Note: the PDK is modified. The flow below ran on IHP SG13G2 with a modified .lib file, in which the cells' delays, pin capacitances and power were randomly rescaled. The results are therefore not those of the original IHP SG13G2. The other PDK files (.lef, .gds, wire RC) are unchanged.

## src/rtl/enc_pkg.sv

```systemverilog
// Shared widths, FSM state type and small helpers for the event 8:3 encoder.
package enc_pkg;

  localparam int VEC_W = 8;
  localparam int IDX_W = 3;

  typedef enum logic {
    IDLE = 1'b0,
    EMIT = 1'b1
  } enc_state_t;

  // True when exactly one bit of the vector is set.
  function automatic logic onehot_count_is_one(input logic [VEC_W-1:0] v);
    return (v != '0) && ((v & (v - VEC_W'(1))) == '0);
  endfunction

endpackage

```

## src/rtl/pri_enc8.sv

```systemverilog
// Combinational 8-bit priority encoder; LSB_FIRST picks which end wins.
module pri_enc8
  import enc_pkg::*;
#(
  parameter bit LSB_FIRST = 1'b1
) (
  input  logic [VEC_W-1:0] vec,
  output logic [IDX_W-1:0] idx
);

  // Scan from the low-priority end so the winning bit is assigned last.
  if (LSB_FIRST) begin : g_lsb
    always_comb begin
      idx = '0;
      for (int i = VEC_W - 1; i >= 0; i--) begin
        if (vec[i]) idx = IDX_W'(i);
      end
    end
  end else begin : g_msb
    always_comb begin
      idx = '0;
      for (int i = 0; i < VEC_W; i++) begin
        if (vec[i]) idx = IDX_W'(i);
      end
    end
  end

endmodule

```

## src/rtl/event_encoder8to3.sv

```systemverilog
// Sequential 8:3 encoder: accepts a request vector, then streams the index of
// every set bit in priority order over a valid/ready output.
module event_encoder8to3
  import enc_pkg::*;
#(
  parameter bit LSB_FIRST = 1'b1
) (
  input  logic             clk,
  input  logic             rst,
  input  logic             in_valid,
  output logic             in_ready,
  input  logic [VEC_W-1:0] data_in,
  output logic             out_valid,
  input  logic             out_ready,
  output logic [IDX_W-1:0] data_out,
  output logic             out_last,
  output logic             zero_err
);

  enc_state_t       state_reg;
  logic [VEC_W-1:0] pending;
  logic             zero_err_reg;
  logic [IDX_W-1:0] cur_idx;
  logic [VEC_W-1:0] clear_mask;
  logic             beat_done;

  pri_enc8 #(
    .LSB_FIRST(LSB_FIRST)
  ) u_pri_enc (
    .vec(pending),
    .idx(cur_idx)
  );

  // All output beat fields come straight from state_reg and pending.
  assign out_valid  = (state_reg == EMIT);
  assign data_out   = cur_idx;
  assign out_last   = onehot_count_is_one(pending);
  assign zero_err   = zero_err_reg;
  assign clear_mask = VEC_W'(1) << cur_idx;
  assign beat_done  = out_valid && out_ready;
  assign in_ready   = (state_reg == IDLE) || (beat_done && out_last);

  always_ff @(posedge clk) begin
    if (rst) begin
      state_reg    <= IDLE;
      pending      <= '0;
      zero_err_reg <= 1'b0;
    end else begin
      zero_err_reg <= 1'b0;
      case (state_reg)
        IDLE: begin
          if (in_valid) begin
            if (data_in != '0) begin
              pending   <= data_in;
              state_reg <= EMIT;
            end else begin
              zero_err_reg <= 1'b1;
            end
          end
        end
        EMIT: begin
          if (out_ready) begin
            if (out_last) begin
              // Last beat doubles as an accept slot for the next vector.
              if (in_valid && (data_in != '0)) begin
                pending <= data_in;
              end else begin
                pending      <= '0;
                state_reg    <= IDLE;
                zero_err_reg <= in_valid;
              end
            end else begin
              pending <= pending & ~clear_mask;
            end
          end
        end
        default: begin
          state_reg <= IDLE;
          pending   <= '0;
        end
      endcase
    end
  end

endmodule
```

## config.mk

```make
export PLATFORM = ihp-sg13g2
export DESIGN_NAME = event_encoder8to3
export DESIGN_NICKNAME = d
export VERILOG_FILES = /design/src/rtl/enc_pkg.sv /design/src/rtl/pri_enc8.sv /design/src/rtl/event_encoder8to3.sv
export SDC_FILE = /design/constraint.sdc
export NUM_CORES = 1
export LEC_CHECK = 0
export BUFFER_PORTS_ARGS = -buffer_cell sg13g2_buf_2
export CORE_AREA = 25 25 88 91
export DETAILED_ROUTE_END_ITERATION = 10
export DIE_AREA = 0 0 113 116
export LIB_FILES = /design/modified/sg13g2_stdcell_typ_1p20V_25C.lib
export PLACE_DENSITY = 0.55
export SETUP_SLACK_MARGIN = 0.4
export SLEW_MARGIN = 0
export SYNTH_ARGS = -nofsm -noshare
export SYNTH_HDL_FRONTEND = slang
export SYNTH_SLANG_ARGS = --single-unit
```

## constraint.sdc

```tcl
create_clock -name clk -period 4.05 [get_ports clk]
set_input_delay 0.81 -clock clk [delete_from_list [all_inputs] [get_ports clk]]
set_output_delay 0.81 -clock clk [all_outputs]
set_load 0.005 [all_outputs]
```

## ihp-sg13g2_excerpts/config.mk

```make
# Excerpt of ihp-sg13g2/config.mk
# The design's config.mk overrides what is set with ?=.
export DONT_USE_CELLS += \
sg13g2_lgcp_1 \
sg13g2_sighold \
sg13g2_slgcp_1 \
sg13g2_dfrbp_2
export MIN_ROUTING_LAYER    ?= Metal2
export MAX_ROUTING_LAYER    ?= Metal5
```

## ihp-sg13g2_excerpts/tech.lef

```lef
# Excerpt of ihp-sg13g2/lef/sg13g2_tech.lef
LAYER Metal1
  TYPE ROUTING ;
  DIRECTION HORIZONTAL ;
  PITCH 0.42 ;
  WIDTH 0.16 ;
END Metal1
LAYER Metal2
  TYPE ROUTING ;
  DIRECTION VERTICAL ;
  PITCH 0.48 ;
  WIDTH 0.20 ;
END Metal2
LAYER Metal3
  TYPE ROUTING ;
  DIRECTION HORIZONTAL ;
  PITCH 0.42 ;
  WIDTH 0.20 ;
END Metal3
LAYER Metal4
  TYPE ROUTING ;
  DIRECTION VERTICAL ;
  PITCH 0.48 ;
  WIDTH 0.20 ;
END Metal4
LAYER Metal5
  TYPE ROUTING ;
  DIRECTION HORIZONTAL ;
  PITCH 0.42 ;
  WIDTH 0.20 ;
END Metal5
# Excerpt of ihp-sg13g2/lef/sg13g2_stdcell.lef
SITE CoreSite
  CLASS CORE ;
  SIZE 0.48 BY 3.78 ;
END CoreSite
```

## ihp-sg13g2_excerpts/setRC.tcl

```tcl
# Excerpt of ihp-sg13g2/setRC.tcl
# kohm/um and pF/um, for estimates until the routed wires are extracted.
set_layer_rc -layer Metal2 -resistance 2.53519E-03 -capacitance 1.69121E-04
set_layer_rc -layer Metal3 -resistance 1.54329E-03 -capacitance 1.82832E-04
set_layer_rc -layer Metal4 -resistance 6.31424E-04 -capacitance 1.66454E-04
set_layer_rc -layer Metal5 -resistance 6.84051E-04 -capacitance 8.57431E-05
set_wire_rc -signal -resistance 2.07259E-03 -capacitance 1.73072E-04
set_wire_rc -clock -resistance 2.48603E-03 -capacitance 1.44812E-04
```

## ihp-sg13g2_excerpts/modified/cells.lib

```liberty
/* modified .lib (not the original values) */
/* Excerpt of the modified library that the flow read. It holds, for a selection of cell families,
   the type with the most total area after synthesis of run 1. Some cells of the worst setup path
   after layout of run 1 are included. Some of that path's arcs have their delay table, with only
   the index points near the path's slews and loads. The other tables are samples, cut to their
   first index points. Other cells, attributes and tables are omitted. */
/* /design/modified/sg13g2_stdcell_typ_1p20V_25C.lib (modified) */
library (sg13g2_stdcell_typ_1p20V_25C) {
  delay_model : table_lookup;
  capacitive_load_unit (1,pf);
  leakage_power_unit : "1pW";
  time_unit : "1ns";
  voltage_unit : "1V";
  nom_voltage : 1.2;
  power_lut_template (POWER_7x7ds1) {
    variable_1 : input_transition_time;
    variable_2 : total_output_net_capacitance;
  }
  lu_table_template (TIMING_DELAY_7x7ds1) {
    variable_1 : input_net_transition;
    variable_2 : total_output_net_capacitance;
  }
  power_lut_template (passive_POWER_7x1ds1) {
    variable_1 : input_transition_time;
  }
  cell (sg13g2_a21oi_1) {
    area : 9.072;
    cell_leakage_power : 119.056;
    pin (Y) {
      direction : "output";
      function : "!((A1*A2)+B1)";
      timing () {
        related_pin : "A1";
        timing_sense : negative_unate;
        timing_type : combinational;
        cell_rise (TIMING_DELAY_7x7ds1) {
          index_1 ("0.0186, 0.0966, 0.174");
          index_2 ("0.001, 0.0234");
          values ( \
            "0.064267, 0.244823", \
            "0.0995275, 0.289292", \
            "0.118829, 0.326679" \
          );
        }
      }
      internal_power () {
        related_pin : "B1";
        rise_power (POWER_7x7ds1) {
          index_1 ("0.0186, 0.0966, 0.174");
          index_2 ("0.001, 0.0234");
          values ( \
            "0.00167563, 0.00200996", \
            "0.00163122, 0.00182401", \
            "0.00174628, 0.00176681" \
          );
        }
      }
    }
    pin (A1) {
      direction : "input";
      capacitance : 0.00310434;
    }
    pin (A2) {
      direction : "input";
      capacitance : 0.00314097;
    }
    pin (B1) {
      direction : "input";
      capacitance : 0.00296464;
    }
  }
  cell (sg13g2_and2_1) {
    area : 9.072;
    cell_leakage_power : 136.234;
    pin (X) {
      direction : "output";
      function : "(A*B)";
      timing () {
        related_pin : "A";
        timing_sense : positive_unate;
        timing_type : combinational;
        cell_fall (TIMING_DELAY_7x7ds1) {
          index_1 ("0.0966, 0.174, 0.3294");
          index_2 ("0.001, 0.0234, 0.039");
          values ( \
            "0.0899375, 0.147249, 0.182314", \
            "0.110853, 0.169767, 0.205039", \
            "0.140165, 0.202738, 0.237988" \
          );
        }
      }
    }
    pin (A) {
      direction : "input";
      capacitance : 0.00302565;
    }
    pin (B) {
      direction : "input";
      capacitance : 0.00301798;
    }
  }
  cell (sg13g2_buf_1) {
    area : 7.2576;
    cell_leakage_power : 88.2536;
    pin (X) {
      direction : "output";
      function : "A";
    }
    pin (A) {
      direction : "input";
      capacitance : 0.0026029;
    }
  }
  cell (sg13g2_buf_2) {
    area : 9.072;
    pin (X) {
      direction : "output";
      function : "A";
      timing () {
        related_pin : "A";
        timing_sense : positive_unate;
        timing_type : combinational;
        cell_fall (TIMING_DELAY_7x7ds1) {
          index_1 ("0.0186, 0.0966");
          index_2 ("0.001, 0.0468");
          values ( \
            "0.0702049, 0.140953", \
            "0.111928, 0.184171" \
          );
        }
      }
    }
    pin (A) {
      direction : "input";
      capacitance : 0.00301215;
    }
  }
  cell (sg13g2_dfrbpq_1) {
    area : 48.9888;
    cell_leakage_power : 444.149;
    pin (Q) {
      direction : "output";
      function : "IQ";
      timing () {
        related_pin : "CLK";
        timing_sense : non_unate;
        timing_type : rising_edge;
        cell_fall (TIMING_DELAY_7x7ds1) {
          index_1 ("0.0186, 0.0966, 0.174");
          index_2 ("0.0234, 0.039");
          values ( \
            "0.288583, 0.336349", \
            "0.340657, 0.388612", \
            "0.375508, 0.42341" \
          );
        }
      }
    }
    pin (CLK) {
      direction : "input";
      capacitance : 0.00274198;
      internal_power () {
        rise_power (passive_POWER_7x1ds1) {
          index_1 ("0.0186, 0.0966");
          values ( \
            "0.00706995, 0.00682272" \
          );
        }
      }
    }
    pin (D) {
      direction : "input";
      capacitance : 0.00140542;
    }
    pin (RESET_B) {
      direction : "input";
      capacitance : 0.00503579;
    }
    ff (IQ,IQN) {
      clear : "RESET_B'";
      clocked_on : "CLK";
      next_state : "D";
    }
  }
  cell (sg13g2_inv_1) {
    area : 5.4432;
    cell_leakage_power : 56.0728;
    pin (Y) {
      direction : "output";
      function : "!(A)";
      timing () {
        related_pin : "A";
        timing_sense : negative_unate;
        timing_type : combinational;
        cell_rise (TIMING_DELAY_7x7ds1) {
          index_1 ("0.0186, 0.0966, 0.174");
          index_2 ("0.001, 0.0234, 0.039");
          values ( \
            "0.0292019, 0.120554, 0.181955", \
            "0.0565634, 0.180878, 0.244726", \
            "0.0702322, 0.228663, 0.299957" \
          );
        }
      }
    }
    pin (A) {
      direction : "input";
      capacitance : 0.00338359;
    }
  }
  cell (sg13g2_nand3_1) {
    area : 9.072;
    cell_leakage_power : 70.6197;
    pin (Y) {
      direction : "output";
      function : "!(A*B*C)";
      internal_power () {
        related_pin : "C";
        rise_power (POWER_7x7ds1) {
          index_1 ("0.0186, 0.0966, 0.174");
          index_2 ("0.001, 0.0234");
          values ( \
            "0.00207225, 0.00208275", \
            "0.00188518, 0.00198874", \
            "0.00193795, 0.00193904" \
          );
        }
      }
    }
    pin (A) {
      direction : "input";
      capacitance : 0.00325414;
    }
    pin (B) {
      direction : "input";
      capacitance : 0.00340072;
    }
    pin (C) {
      direction : "input";
      capacitance : 0.00336646;
    }
  }
  cell (sg13g2_nand4_1) {
    area : 10.8864;
    pin (Y) {
      direction : "output";
      function : "!(A*B*C*D)";
      timing () {
        related_pin : "A";
        timing_sense : negative_unate;
        timing_type : combinational;
        cell_fall (TIMING_DELAY_7x7ds1) {
          index_1 ("0.0186, 0.0966");
          index_2 ("0.001, 0.0234, 0.039");
          values ( \
            "0.0531422, 0.219675, 0.333605", \
            "0.0774539, 0.250636, 0.364992" \
          );
        }
      }
    }
    pin (A) {
      direction : "input";
      capacitance : 0.00324426;
    }
    pin (B) {
      direction : "input";
      capacitance : 0.00340168;
    }
    pin (C) {
      direction : "input";
      capacitance : 0.00342285;
    }
    pin (D) {
      direction : "input";
      capacitance : 0.00338925;
    }
  }
  cell (sg13g2_nor2_1) {
    area : 7.2576;
    cell_leakage_power : 117.751;
    pin (Y) {
      direction : "output";
      function : "!(A+B)";
    }
    pin (A) {
      direction : "input";
      capacitance : 0.00398329;
    }
    pin (B) {
      direction : "input";
      capacitance : 0.00382397;
    }
  }
  cell (sg13g2_nor4_2) {
    area : 21.7728;
    pin (Y) {
      direction : "output";
      function : "!(A+B+C+D)";
      timing () {
        related_pin : "A";
        timing_sense : negative_unate;
        timing_type : combinational;
        cell_rise (TIMING_DELAY_7x7ds1) {
          index_1 ("0.0186, 0.0966, 0.174, 0.3294");
          index_2 ("0.001, 0.0468");
          values ( \
            "0.117876, 0.409281", \
            "0.14486, 0.436847", \
            "0.162513, 0.457553", \
            "0.186493, 0.493932" \
          );
        }
      }
    }
    pin (A) {
      direction : "input";
      capacitance : 0.00754413;
    }
    pin (B) {
      direction : "input";
      capacitance : 0.00748948;
    }
    pin (C) {
      direction : "input";
      capacitance : 0.0074304;
    }
    pin (D) {
      direction : "input";
      capacitance : 0.0072495;
    }
  }
  cell (sg13g2_o21ai_1) {
    area : 9.072;
    cell_leakage_power : 181.095;
    pin (Y) {
      direction : "output";
      function : "!((A1+A2)*B1)";
      timing () {
        related_pin : "A1";
        timing_sense : negative_unate;
        timing_type : combinational;
        cell_rise (TIMING_DELAY_7x7ds1) {
          index_1 ("0.0186, 0.0966, 0.174");
          index_2 ("0.001, 0.0234");
          values ( \
            "0.0915729, 0.306369", \
            "0.130627, 0.350764", \
            "0.156021, 0.388758" \
          );
        }
      }
    }
    pin (A1) {
      direction : "input";
      capacitance : 0.00370871;
    }
    pin (A2) {
      direction : "input";
      capacitance : 0.00367466;
    }
    pin (B1) {
      direction : "input";
      capacitance : 0.00353059;
    }
  }
  cell (sg13g2_or4_1) {
    area : 14.5152;
    cell_leakage_power : 151.413;
    pin (X) {
      direction : "output";
      function : "(A+B+C+D)";
      timing () {
        related_pin : "D";
        timing_sense : positive_unate;
        timing_type : combinational;
        cell_rise (TIMING_DELAY_7x7ds1) {
          index_1 ("0.174, 0.3294");
          index_2 ("0.001, 0.0234");
          values ( \
            "0.176895, 0.280025", \
            "0.226296, 0.334351" \
          );
        }
      }
    }
    pin (A) {
      direction : "input";
      capacitance : 0.00289839;
    }
    pin (B) {
      direction : "input";
      capacitance : 0.00279681;
    }
    pin (C) {
      direction : "input";
      capacitance : 0.00276012;
    }
    pin (D) {
      direction : "input";
      capacitance : 0.00266816;
    }
  }
  cell (sg13g2_tiehi) {
    area : 7.2576;
    cell_leakage_power : 48.7755;
    pin (L_HI) {
      direction : "output";
      function : "1";
    }
  }
  cell (sg13g2_xor2_1) {
    area : 14.5152;
    cell_leakage_power : 273.529;
    pin (X) {
      direction : "output";
      function : "(A^B)";
      timing () {
        related_pin : "A";
        timing_sense : non_unate;
        timing_type : combinational;
        cell_rise (TIMING_DELAY_7x7ds1) {
          index_1 ("0.0186, 0.0966, 0.174");
          index_2 ("0.001, 0.0234, 0.039");
          values ( \
            "0.0769313, 0.249774, 0.368153", \
            "0.114415, 0.293135, 0.411899", \
            "0.137354, 0.329635, 0.449394" \
          );
        }
      }
    }
    pin (A) {
      direction : "input";
      capacitance : 0.00614744;
    }
    pin (B) {
      direction : "input";
      capacitance : 0.0054951;
    }
  }
}
```

(results with the modified .lib)
# Use of the excerpt's cells after synthesis of run 1
synth_cell_usage:
  columns: ["cell", "count", "total_area_um2"]
  rows:
  - ["dfrbpq_1", 10, 489.9]
  - ["nand3_1", 23, 208.7]
  - ["nand4_1", 11, 119.8]
  - ["a21oi_1", 7, 63.5]
  - ["nor2_1", 6, 43.5]
  - ["inv_1", 7, 38.1]
  - ["o21ai_1", 4, 36.3]
  - ["or4_1", 2, 29.0]
  - ["nor4_2", 1, 21.8]
  - ["and2_1", 2, 18.1]
  - ["buf_1", 2, 14.5]
  - ["xor2_1", 1, 14.5]
  - ["buf_2", 1, 9.1]
  - ["tiehi", 1, 7.3]
  - ["other types (13)", 26, 274.0]
  - ["all cells", 104, 1388.0]

# Worst setup path after layout of run 1, arc by arc
# Loads are pin plus wire capacitance. Wire resistance can move a delay away from a plain table lookup.
layout_path_start:
  path_type: "reg-to-output"
  launch_clock_arrival_ns: 0.1916
layout_path_arcs:
  columns: ["cell", "pins", "edge_in_out", "wire_delay_in_ns", "input_slew_ns", "fanout", "load_pF", "arc_delay_ns"]
  rows:
  - ["dfrbpq_1", "CLK to Q", "rise to fall", 0.0000, 0.0702, 6, 0.0323, 0.3502]
  - ["nor4_2", "A to Y", "fall to rise", 0.0004, 0.1441, 6, 0.0305, 0.3445]
  - ["or4_1", "D to X", "rise to rise", 0.0006, 0.3262, 1, 0.0053, 0.2458]
  - ["nand4_1", "A to Y", "rise to fall", 0.0001, 0.0630, 6, 0.0316, 0.2972]
  - ["buf_1", "A to X", "fall to fall", 0.0006, 0.3400, 6, 0.0268, 0.2341]
  - ["and2_1", "A to X", "fall to fall", 0.0001, 0.1062, 1, 0.0045, 0.1016]
  - ["buf_2", "A to X", "fall to fall", 0.0000, 0.0308, 1, 0.0095, 0.0899]
layout_capture:
  arrival_time_ns: 1.8567
  required_time_ns: 3.2400
  slack_ns: 1.3833

(results with the modified .lib)
==> impl_metrics.py, run 1 <==
metrics = {
    "clock_tree": {
        "cts_buffers": 3,
        "cts_htree_levels": 1,
        "clk_latency_ns": 0.19,
        "cts.sinks": 10,
        "root_buffer": "buf_2",
        "cts_resized": 0,
        "cts_buffer_depth": 2,
        "cts_tree": "built",
        "clkSlewWorstSetupHoldPaths_ns": 0.07,
        "ctsHoldBuffers": 0,
        "cts_setup_buffers": 0,
    },
    "sta": {
        "fin_crit_sh_pct": 65.8,
        "slew_viol_final": 0,
        "hold_viol": 0,
        "fmax_mhz": 375,
        "setup_tns_ns": 0,
        "setup_violations": 0,
        "fanout_violations": 0,
        "relSlewSlack_pct": 84.5,
        "rsz0062_at_grt": "false",
        "fin_crit_ns": 2.67,
        "worstMarginPinSlew_ns": 0.389,
        "fin_skew_ns": 0.000425,
    },
    "power": {
        "irDropWorstVdd_mv": 0.775,
        "power.density_mw_per_mm2": 157,
        "leakagePower_uw": 0.128,
    },
    "setup_path": {
        "endpoint_kind": "output pin",
        "r2r_start": "pending[0]",
        "crit_arrival_ns": 1.86,
        "cp_max_fo": 6,
        "crit_start": "pending[0]",
        "critPathLaunchType": "flip-flop",
        "crit_type": "reg -> out",
        "max_stage_delay_ns": 0.35,
        "critPathRequiredTime_ns": 3.24,
        "path_cells": "nor4_2, or4_1, nand4_1, buf_1, and2_1, buf_2",
        "crit_path_top_delay_cell": "dfrbpq_1",
    },
    "floorplan": {
        "tap_cells": 0,
        "row_count": 17,
        "die_h_um": 116,
        "start_util_pct": 34.6,
        "die_area_sq_mm": 0.0131,
        "io_pins": 19,
        "fp.dieW_um": 113,
        "core_sq_mm": 0.00401,
    },
    "finish": {
        "drive_gt1_share_pct": 17.9,
        "largest_reg_flops": 8,
        "area_growth_pct": 17.8,
        "num_antenna_cells": 0,
        "nets": 148,
        "multi_input_comb_area_sq_um": 815,
        "fillers": 278,
        "fin_util_pct": 40.8,
        "seq_area_sq_um": 490,
    },
    "drt": {
        "vias": 819,
        "drt-initial-drc-count": 63,
        "vias_per_cell": 6.11,
        "ant_nets": 0,
        "drc": 0,
        "routedWlPerCell_um": 23.2,
        "wl_mm": 3.11,
        "dr.pass1.iters": 4,
    },
    "logic_synthesis": {
        "muxShareOfSynthArea_pct": 0,
        "synth_area_sq_mm": 0.00139,
        "synth.top_cell.area_share_pct": 35.3,
        "synthSimpleGateAreaFrac_pct": 46.4,
        "yosys-top-cells-count": "23 x nand3_1, 11 x nand4_1, 10 x dfrbpq_1",
        "yosys_warnings": 1,
        "yosysTopAreaCell": "dfrbpq_1",
        "synth_comb_area_leader": "simple AND/OR/NAND/NOR gates",
        "synth_cells": 104,
        "synth.area.top_cells": "dfrbpq_1 35%, nand3_1 15%, nand4_1 8.6%, a21oi_1 4.6%, nand2b_1 3.3%",
        "synth-xor-area-share_pct": 1.05,
        "ys_types": 27,
        "ys_ff_latch": 10,
        "avgSynthCellArea_sq_um": 13.3,
        "synth_most_common_cell": "nand3_1",
        "synth_compound_area_share_pct": 11.2,
        "yosysSeqAreaShare_pct": 35.3,
        "synth_ff_type": "dfrbpq_1",
    },
    "outcome": {
        "status": "finished clean",
    },
    "global_route": {
        "grt_pass1_wl_mm": 4.96,
        "metal3_usage_pct": 5.99,
        "grt_max_degree": 9,
        "top_usage_layer": "Metal2",
        "grtUsagemetal2_pct": 7.81,
        "antenna_found_initial": 0,
        "grt_overflow": 0,
        "grtUsagemetal4_pct": 0,
        "grt_pass1_vias": 855,
        "track_usage_pct": 3.41,
    },
    "min_path": {
        "min_path_type": "reg -> reg",
        "min-delay-start": "pending[1]",
    },
    "job": {
        "max_cap_violations": 0,
    },
    "placement": {
        "hpwl_mm": 2.55,
        "gp_congestion": 0.499,
        "port_buffers": 18,
    },
}
-- cell usage in the layout (no fill, tap or decap), types with 2 or more instances in the layout --
cell type	n
a221oi_1	2
inv_1	7
dfrbpq_1	10
and2_1	2
nand2_1	5
tiehi	10
nand3b_1	2
nor4_1	3
or2_1	2
nor2_1	6
nand2b_1	5
buf_1	4
or4_1	2
buf_2	21
nand3_1	23
o21ai_1	4
a21oi_1	7
nand4_1	11
-- logic make-up (layout without fill, tap and decap cells) --
family / after synthesis / in the layout
and+or+nand+nor: 66 / 66
xor gates and xnor gates: 1 / 1
DFF: 10 / 10
other: 1 / 10
AOI/OAI and AO/OA: 15 / 15
buffers and inverters: 11 / 32
-- where the power goes --
part	total [uW]	internal, uW	switching (uW)
clock	29.3	7.24	21.9
combinational	110	35.5	74.0
sequential	118	99.1	19.1
total	257	142	115
-- worst paths after layout --
kind,endpoint,slack [ns],cells past startpoint
min reg2reg,pending[1],0.51,2
min,pending[1],0.51,2
max reg2reg,pending[1],2.27,6
max,out_last,1.38,6
-- per-stage QoR --
stage                     instances  power (uW)  setup WS (ns)  instance area [sq um]  hold slack (ns)
after floorplan                 113         192           2.14                   1450            0.430
after global placement          131         229           1.66                   1610            0.486
after detailed placement        131         230           1.63                   1610            0.488
after CTS                       134         259           1.39                   1630            0.516
after global routing            134         281           1.24                   1630            0.547
final                           134         257           1.38                   1630            0.513
-- area by class of cell --
class                   instances  area share [%]
clock buffers                   3            1.66
inverters                       7            2.33
multi-input cells              82            49.8
flip-flops and latches         10            30.0
tie cells                      10            4.44
repair buffers                 22            11.8
-- metal layers --
layer | vias to the layer above | wire, um
Metal5 | - | 0
Metal1 | 444 | -
Metal3 | 12 | 1510
Metal2 | 363 | 1560
Metal4 | 0 | 33
-- critical path: cells and delay by family (launching register included) --
kind / cells / cell delay [ns]
flops: 1 / 0.35
buf+inv: 2 / 0.32
simple gates: 4 / 0.99
Note: power is estimated with default switching activity, not from simulation.
==> run 2: changes to the inputs <==
clock period = 2.8 ns   (was 4.05 ns; I/O delays follow)
(results with the modified .lib)
==> run 2 against run 1 <==
  * Clock skew up 0.0060 ns
  * Non-clock buffer count up 2
  * Count of clock-buffer cells in the layout unchanged
  * Via count up 1.2%
  * Wire length unchanged
  * Sequential power up 44%
  * Utilization up 0.36 points
  * Largest power group unchanged
==> impl_metrics.py, run 2 (synthesis gave the netlist of run 1 again) <==
metrics = {
    "clock_tree": {
        "root_buffer": "buf_2",
        "ctsHoldBuffers": 0,
        "cts_buffers": 3,
        "clk_latency_ns": 0.19,
        "cts.sinks": 10,
        "cts_tree": "built",
        "cts_setup_buffers": 0,
        "clkSlewWorstSetupHoldPaths_ns": 0.07,
        "cts_resized": 0,
        "cts_buffer_depth": 2,
        "cts_htree_levels": 1,
    },
    "floorplan": {
        "die_area_sq_mm": 0.0131,
        "tap_cells": 0,
        "start_util_pct": 34.6,
        "core_sq_mm": 0.00401,
        "fp.dieW_um": 113,
        "row_count": 17,
        "die_h_um": 116,
        "io_pins": 19,
    },
    "setup_path": {
        "critPathLaunchType": "flip-flop",
        "cp_max_fo": 6,
        "r2r_cells": 6,
        "r2r_start": "pending[4]",
        "endpoint_kind": "output pin",
        "crit_type": "reg -> out",
        "ff2ff_setup_slack_ns": 0.99,
        "crit_arrival_ns": 1.70,
        "critPathRequiredTime_ns": 2.24,
        "timing.rr.end": "out_valid",
    },
    "sta": {
        "fmax_mhz": 443,
        "relSlewSlack_pct": 80.4,
        "fin_skew_ns": 0.00644,
        "fin_crit_sh_pct": 80.6,
        "worst_slack_ns": 0.543,
        "hold_viol": 0,
        "setup_violations": 0,
        "slew_viol_final": 0,
        "worstMarginPinSlew_ns": 0.492,
        "fin_crit_ns": 2.26,
        "rsz0062_at_grt": "false",
        "setup_tns_ns": 0,
        "fanout_violations": 0,
    },
    "placement": {
        "placed_cells": 131,
        "placedInstanceArea_sq_mm": 0.00161,
        "port_buffers": 18,
        "gp_congestion": 0.497,
        "post-place-ws_ns": 0.733,
        "hpwl_mm": 2.53,
    },
    "drt": {
        "wl_metal3_mm": 1.48,
        "vias": 829,
        "wl_metal4_um": 25,
        "wl_metal2_mm": 1.60,
        "highest_layer": "Metal4",
        "drc": 0,
        "drt-initial-drc-count": 69,
        "wl_mm": 3.11,
        "dr.pass1.iters": 4,
        "ant_nets": 0,
        "vias_per_cell": 6.10,
        "routedWlPerCell_um": 22.8,
    },
    "power": {
        "irDropWorstVdd_mv": 1.15,
        "power.density_mw_per_mm2": 226,
        "leakagePower_uw": 0.129,
    },
    "finish": {
        "final_common_cell": "nand3_1",
        "drive_gt1_share_pct": 17.6,
        "final-instance-count-excl-fill": 136,
        "num_antenna_cells": 0,
        "final_cell_mix": "23 x nand3_1, 21 x buf_2, 11 x nand4_1",
        "area_growth_pct": 18.8,
        "design_area_sq_mm": 0.00165,
        "nets": 150,
        "fillers": 262,
        "largest_reg_flops": 8,
    },
    "global_route": {
        "grt_pass1_wl_mm": 4.82,
        "grt_max_degree": 9,
        "antenna_found_initial": 0,
        "track_usage_pct": 3.26,
        "grt_overflow": 0,
        "grt_pass1_vias": 818,
    },
    "job": {
        "max_cap_violations": 0,
    },
    "min_path": {
        "hold_path_depth": 2,
        "min-delay-start": "pending[1]",
        "hold_end": "pending[1]",
        "min_path_type": "reg -> reg",
    },
    "outcome": {
        "status": "finished clean",
    },
}
run 2: cell count changes in the layout (fill, tap and decap cells not counted):
cell	before	now
buf_1	4	6
run 2: report_power, final:
| part | switching (uW) | internal, uW | total, uW |
|---|---|---|---|
| combinational | 108 | 53.2 | 162 |
| clock | 30.2 | 10.5 | 40.8 |
| sequential | 26.6 | 143 | 170 |
| total | 165 | 207 | 372 |
run 2: worst max-delay path, stage by stage (launching register included):
cell and delay (ns):
dfrbpq_1 0.34, nor4_2 0.28, or4_1 0.21, nand4_1 0.25
buf_1 0.22, and2_1 0.10, buf_2 0.09
run 2: how the worst max path moves through the flow:
stage                from       end  slack (ns)
2_1_floorplan  pending[2]  in_ready        1.14
3_3_place_gp   pending[0]  out_last        0.80
3_5_place_dp   pending[0]  out_last        0.73
4_1_cts        pending[0]  out_last        0.49
5_1_grt        pending[3]  out_last        0.45
6_report       pending[3]  out_last        0.54
run 2: layout make-up:
class	instances	area [sq um]	area share, %
Multi-Input combinational cell	82	815	49.4
Sequential cell	10	490	29.7
Timing Repair Buffer	24	207	12.5
Tie cell	10	72.6	4.40
Inverter	7	38.1	2.31
Clock buffer	3	27.2	1.65
run 2: per-layer routing:
metal | GRT usage (%) | vias up
Metal1 | - | 447
Metal2 | 7.56 | 376
Metal3 | 5.66 | 6
Metal4 | 0 | 0
Metal5 | 0 | -
run 2: per-stage QoR:
stage	util (%)	hold slack, ns	power, uW
floorplan	-	0.430	278
global placement	40.1	0.477	330
detailed placement	40.1	0.464	331
CTS	40.8	0.495	373
global route	41.1	0.535	405
finish	41.1	0.489	372
==> run 3: changes to the inputs <==
PLACE_DENSITY = 0.57   (was 0.55)
clock period = 1.8 ns   (was 2.8 ns; I/O delays follow)
(results with the modified .lib)
==> run 3 against run 2 <==
  * First-iteration DRC count increased by 25%
  * Register-to-register slack got worse by 0.90 ns
  * Count of clock-buffer cells in the layout increased by 1
  * Wire length increased by 19%
  * Design area increased by 20%
  * Global-route usage increased by 0.62 points
  * Critical endpoint is now in_ready
  * Non-clock buffer count increased by 31
  * Final cell count increased by 24%
  * Power increased by 95%
==> impl_metrics.py, run 3 (synthesis gave the netlist of run 1 again) <==
metrics = {
    "outcome": {
        "status": "finished clean",
    },
    "sta": {
        "rsz0062_at_grt": "true",
        "slew_viol_final": 0,
        "fin_skew_ns": 0.00223,
        "fmax_mhz": 578,
        "setup_violations": 0,
        "hold_viol": 0,
        "fin_crit_sh_pct": 96.1,
        "whs_ns": 0.359,
        "setup_tns_ns": 0,
        "worstMarginPinSlew_ns": 0.316,
        "fin_crit_ns": 1.73,
        "fanout_violations": 0,
        "relSlewSlack_pct": 87.4,
    },
    "setup_path": {
        "r2r_cells": 11,
        "r2r_start": "pending[3]",
        "cp-endpoint": "in_ready",
        "crit_start": "pending[3]",
        "critPathLaunchType": "flip-flop",
        "ff2ff_setup_slack_ns": 0.09,
        "endpoint_kind": "output pin",
        "crit_type": "reg -> out",
        "critPathRequiredTime_ns": 1.44,
        "cp_max_fo": 6,
        "timing.rr.end": "zero_err",
        "crit_arrival_ns": 1.37,
    },
    "clock_tree": {
        "clkSlewWorstSetupHoldPaths_ns": 0.07,
        "cts_htree_levels": 1,
        "root_buffer": "buf_2",
        "cts_buffers": 3,
        "clk_latency_ns": 0.19,
        "cts_buffer_depth": 2,
        "cts_tree": "built",
        "cts.sinks": 10,
    },
    "floorplan": {
        "tap_cells": 0,
        "fp.dieW_um": 113,
        "row_count": 17,
        "start_util_pct": 34.6,
        "io_pins": 19,
        "die_area_sq_mm": 0.0131,
        "die_h_um": 116,
        "core_sq_mm": 0.00401,
    },
    "power": {
        "power.density_mw_per_mm2": 366,
        "irDropWorstVdd_mv": 2.97,
        "leakagePower_uw": 0.112,
        "finalPower_uw": 725,
    },
    "placement": {
        "hpwl_mm": 2.67,
        "gp_congestion": 0.507,
        "placedInstanceArea_sq_mm": 0.00164,
        "port_buffers": 18,
    },
    "finish": {
        "nets": 181,
        "fin_util_pct": 49.5,
        "design_area_sq_mm": 0.00198,
        "drive_gt1_share_pct": 27.4,
        "final_cell_mix": "28 x buf_2, 28 x buf_1, 23 x nand3_1",
        "largest_reg_flops": 8,
        "num_antenna_cells": 0,
        "fillers": 272,
        "area_growth_pct": 42.9,
    },
    "global_route": {
        "antenna_found_initial": 0,
        "grtUsagemetal4_pct": 0,
        "grt_pass1_wl_mm": 5.79,
        "metal3_usage_pct": 5.82,
        "top_usage_layer": "Metal2",
        "track_usage_pct": 3.88,
        "grt_max_degree": 9,
        "grt_pass1_vias": 945,
        "grt_overflow": 0,
        "grtUsagemetal2_pct": 10.1,
    },
    "drt": {
        "dr.pass1.iters": 4,
        "ant_nets": 0,
        "vias_per_cell": 5.83,
        "drt-initial-drc-count": 86,
        "routedWlPerCell_um": 21.9,
        "wl_mm": 3.69,
        "vias": 980,
        "drc": 0,
    },
    "min_path": {
        "min_path_type": "in -> reg",
    },
    "job": {
        "max_cap_violations": 0,
    },
}
==> run 3: changes by cell type in the layout (fill, tap and decap cells not counted), sizes merged <==
| cell | before | now |
|---|---|---|
| buf | 27 | 59 |
==> run 3: stage by stage <==
stage / worst slack [ns] / cells
CTS: 0.0903 / 163
finish: 0.0696 / 168
global placement: 0.114 / 134
detailed placement: 0.127 / 134
global route: -0.0112 / 168
floorplan: 0.377 / 113
==> run 3: layout make-up <==
| type | instances | area (sq um) | share of cell area (%) |
|---|---|---|---|
| inverters | 7 | 50.8 | 2.56 |
| tie cells | 10 | 72.6 | 3.66 |
| multi-input cells | 82 | 827 | 41.7 |
| clock buffers | 4 | 34.5 | 1.74 |
| repair buffers | 55 | 494 | 24.9 |
| flip-flops and latches | 10 | 504 | 25.4 |
==> run 3: worst min path at each step <==
stage          startpoint          to  depth (start not counted)
6_report              rst   out_valid                          2
5_1_grt               rst   out_valid                          2
4_1_cts               rst   out_valid                          2
3_5_place_dp   pending[2]  pending[2]                          2
3_3_place_gp   pending[1]  pending[1]                          2
2_1_floorplan  pending[1]  pending[1]                          2
==> run 3: critical path, cell delays in order (launching register included) <==
cell,delay [ns]
dfrbpq_2,0.31
or3_1,0.24
a21o_1,0.16
o21ai_1,0.06
buf_2,0.16
nand3_1,0.10
nand2_1,0.06
buf_2,0.10
==> run 3: where the power goes <==
group          internal, uW  total [uW]  switching (uW)
logic                   154         390             236
registers               228         269            41.1
clock network          19.3        66.3            47.0
total                   401         725             325
==> run 3: metal layers <==
layer   wire (um)  part of all wire, %  vias up
Metal1          -                    -      510
Metal2       1940                   53      436
Metal3       1610                   44       34
Metal4        144                  3.9        0
Metal5          0                    0        -
==> run 3: what timing repair did <==
action / CTS / global route
endpoints found under the setup margin: 15 / 15
pin swaps: 15 / 14
hold buffers: 0 / 0
resized for setup: 13 / 8
setup buffers: 25 / 5
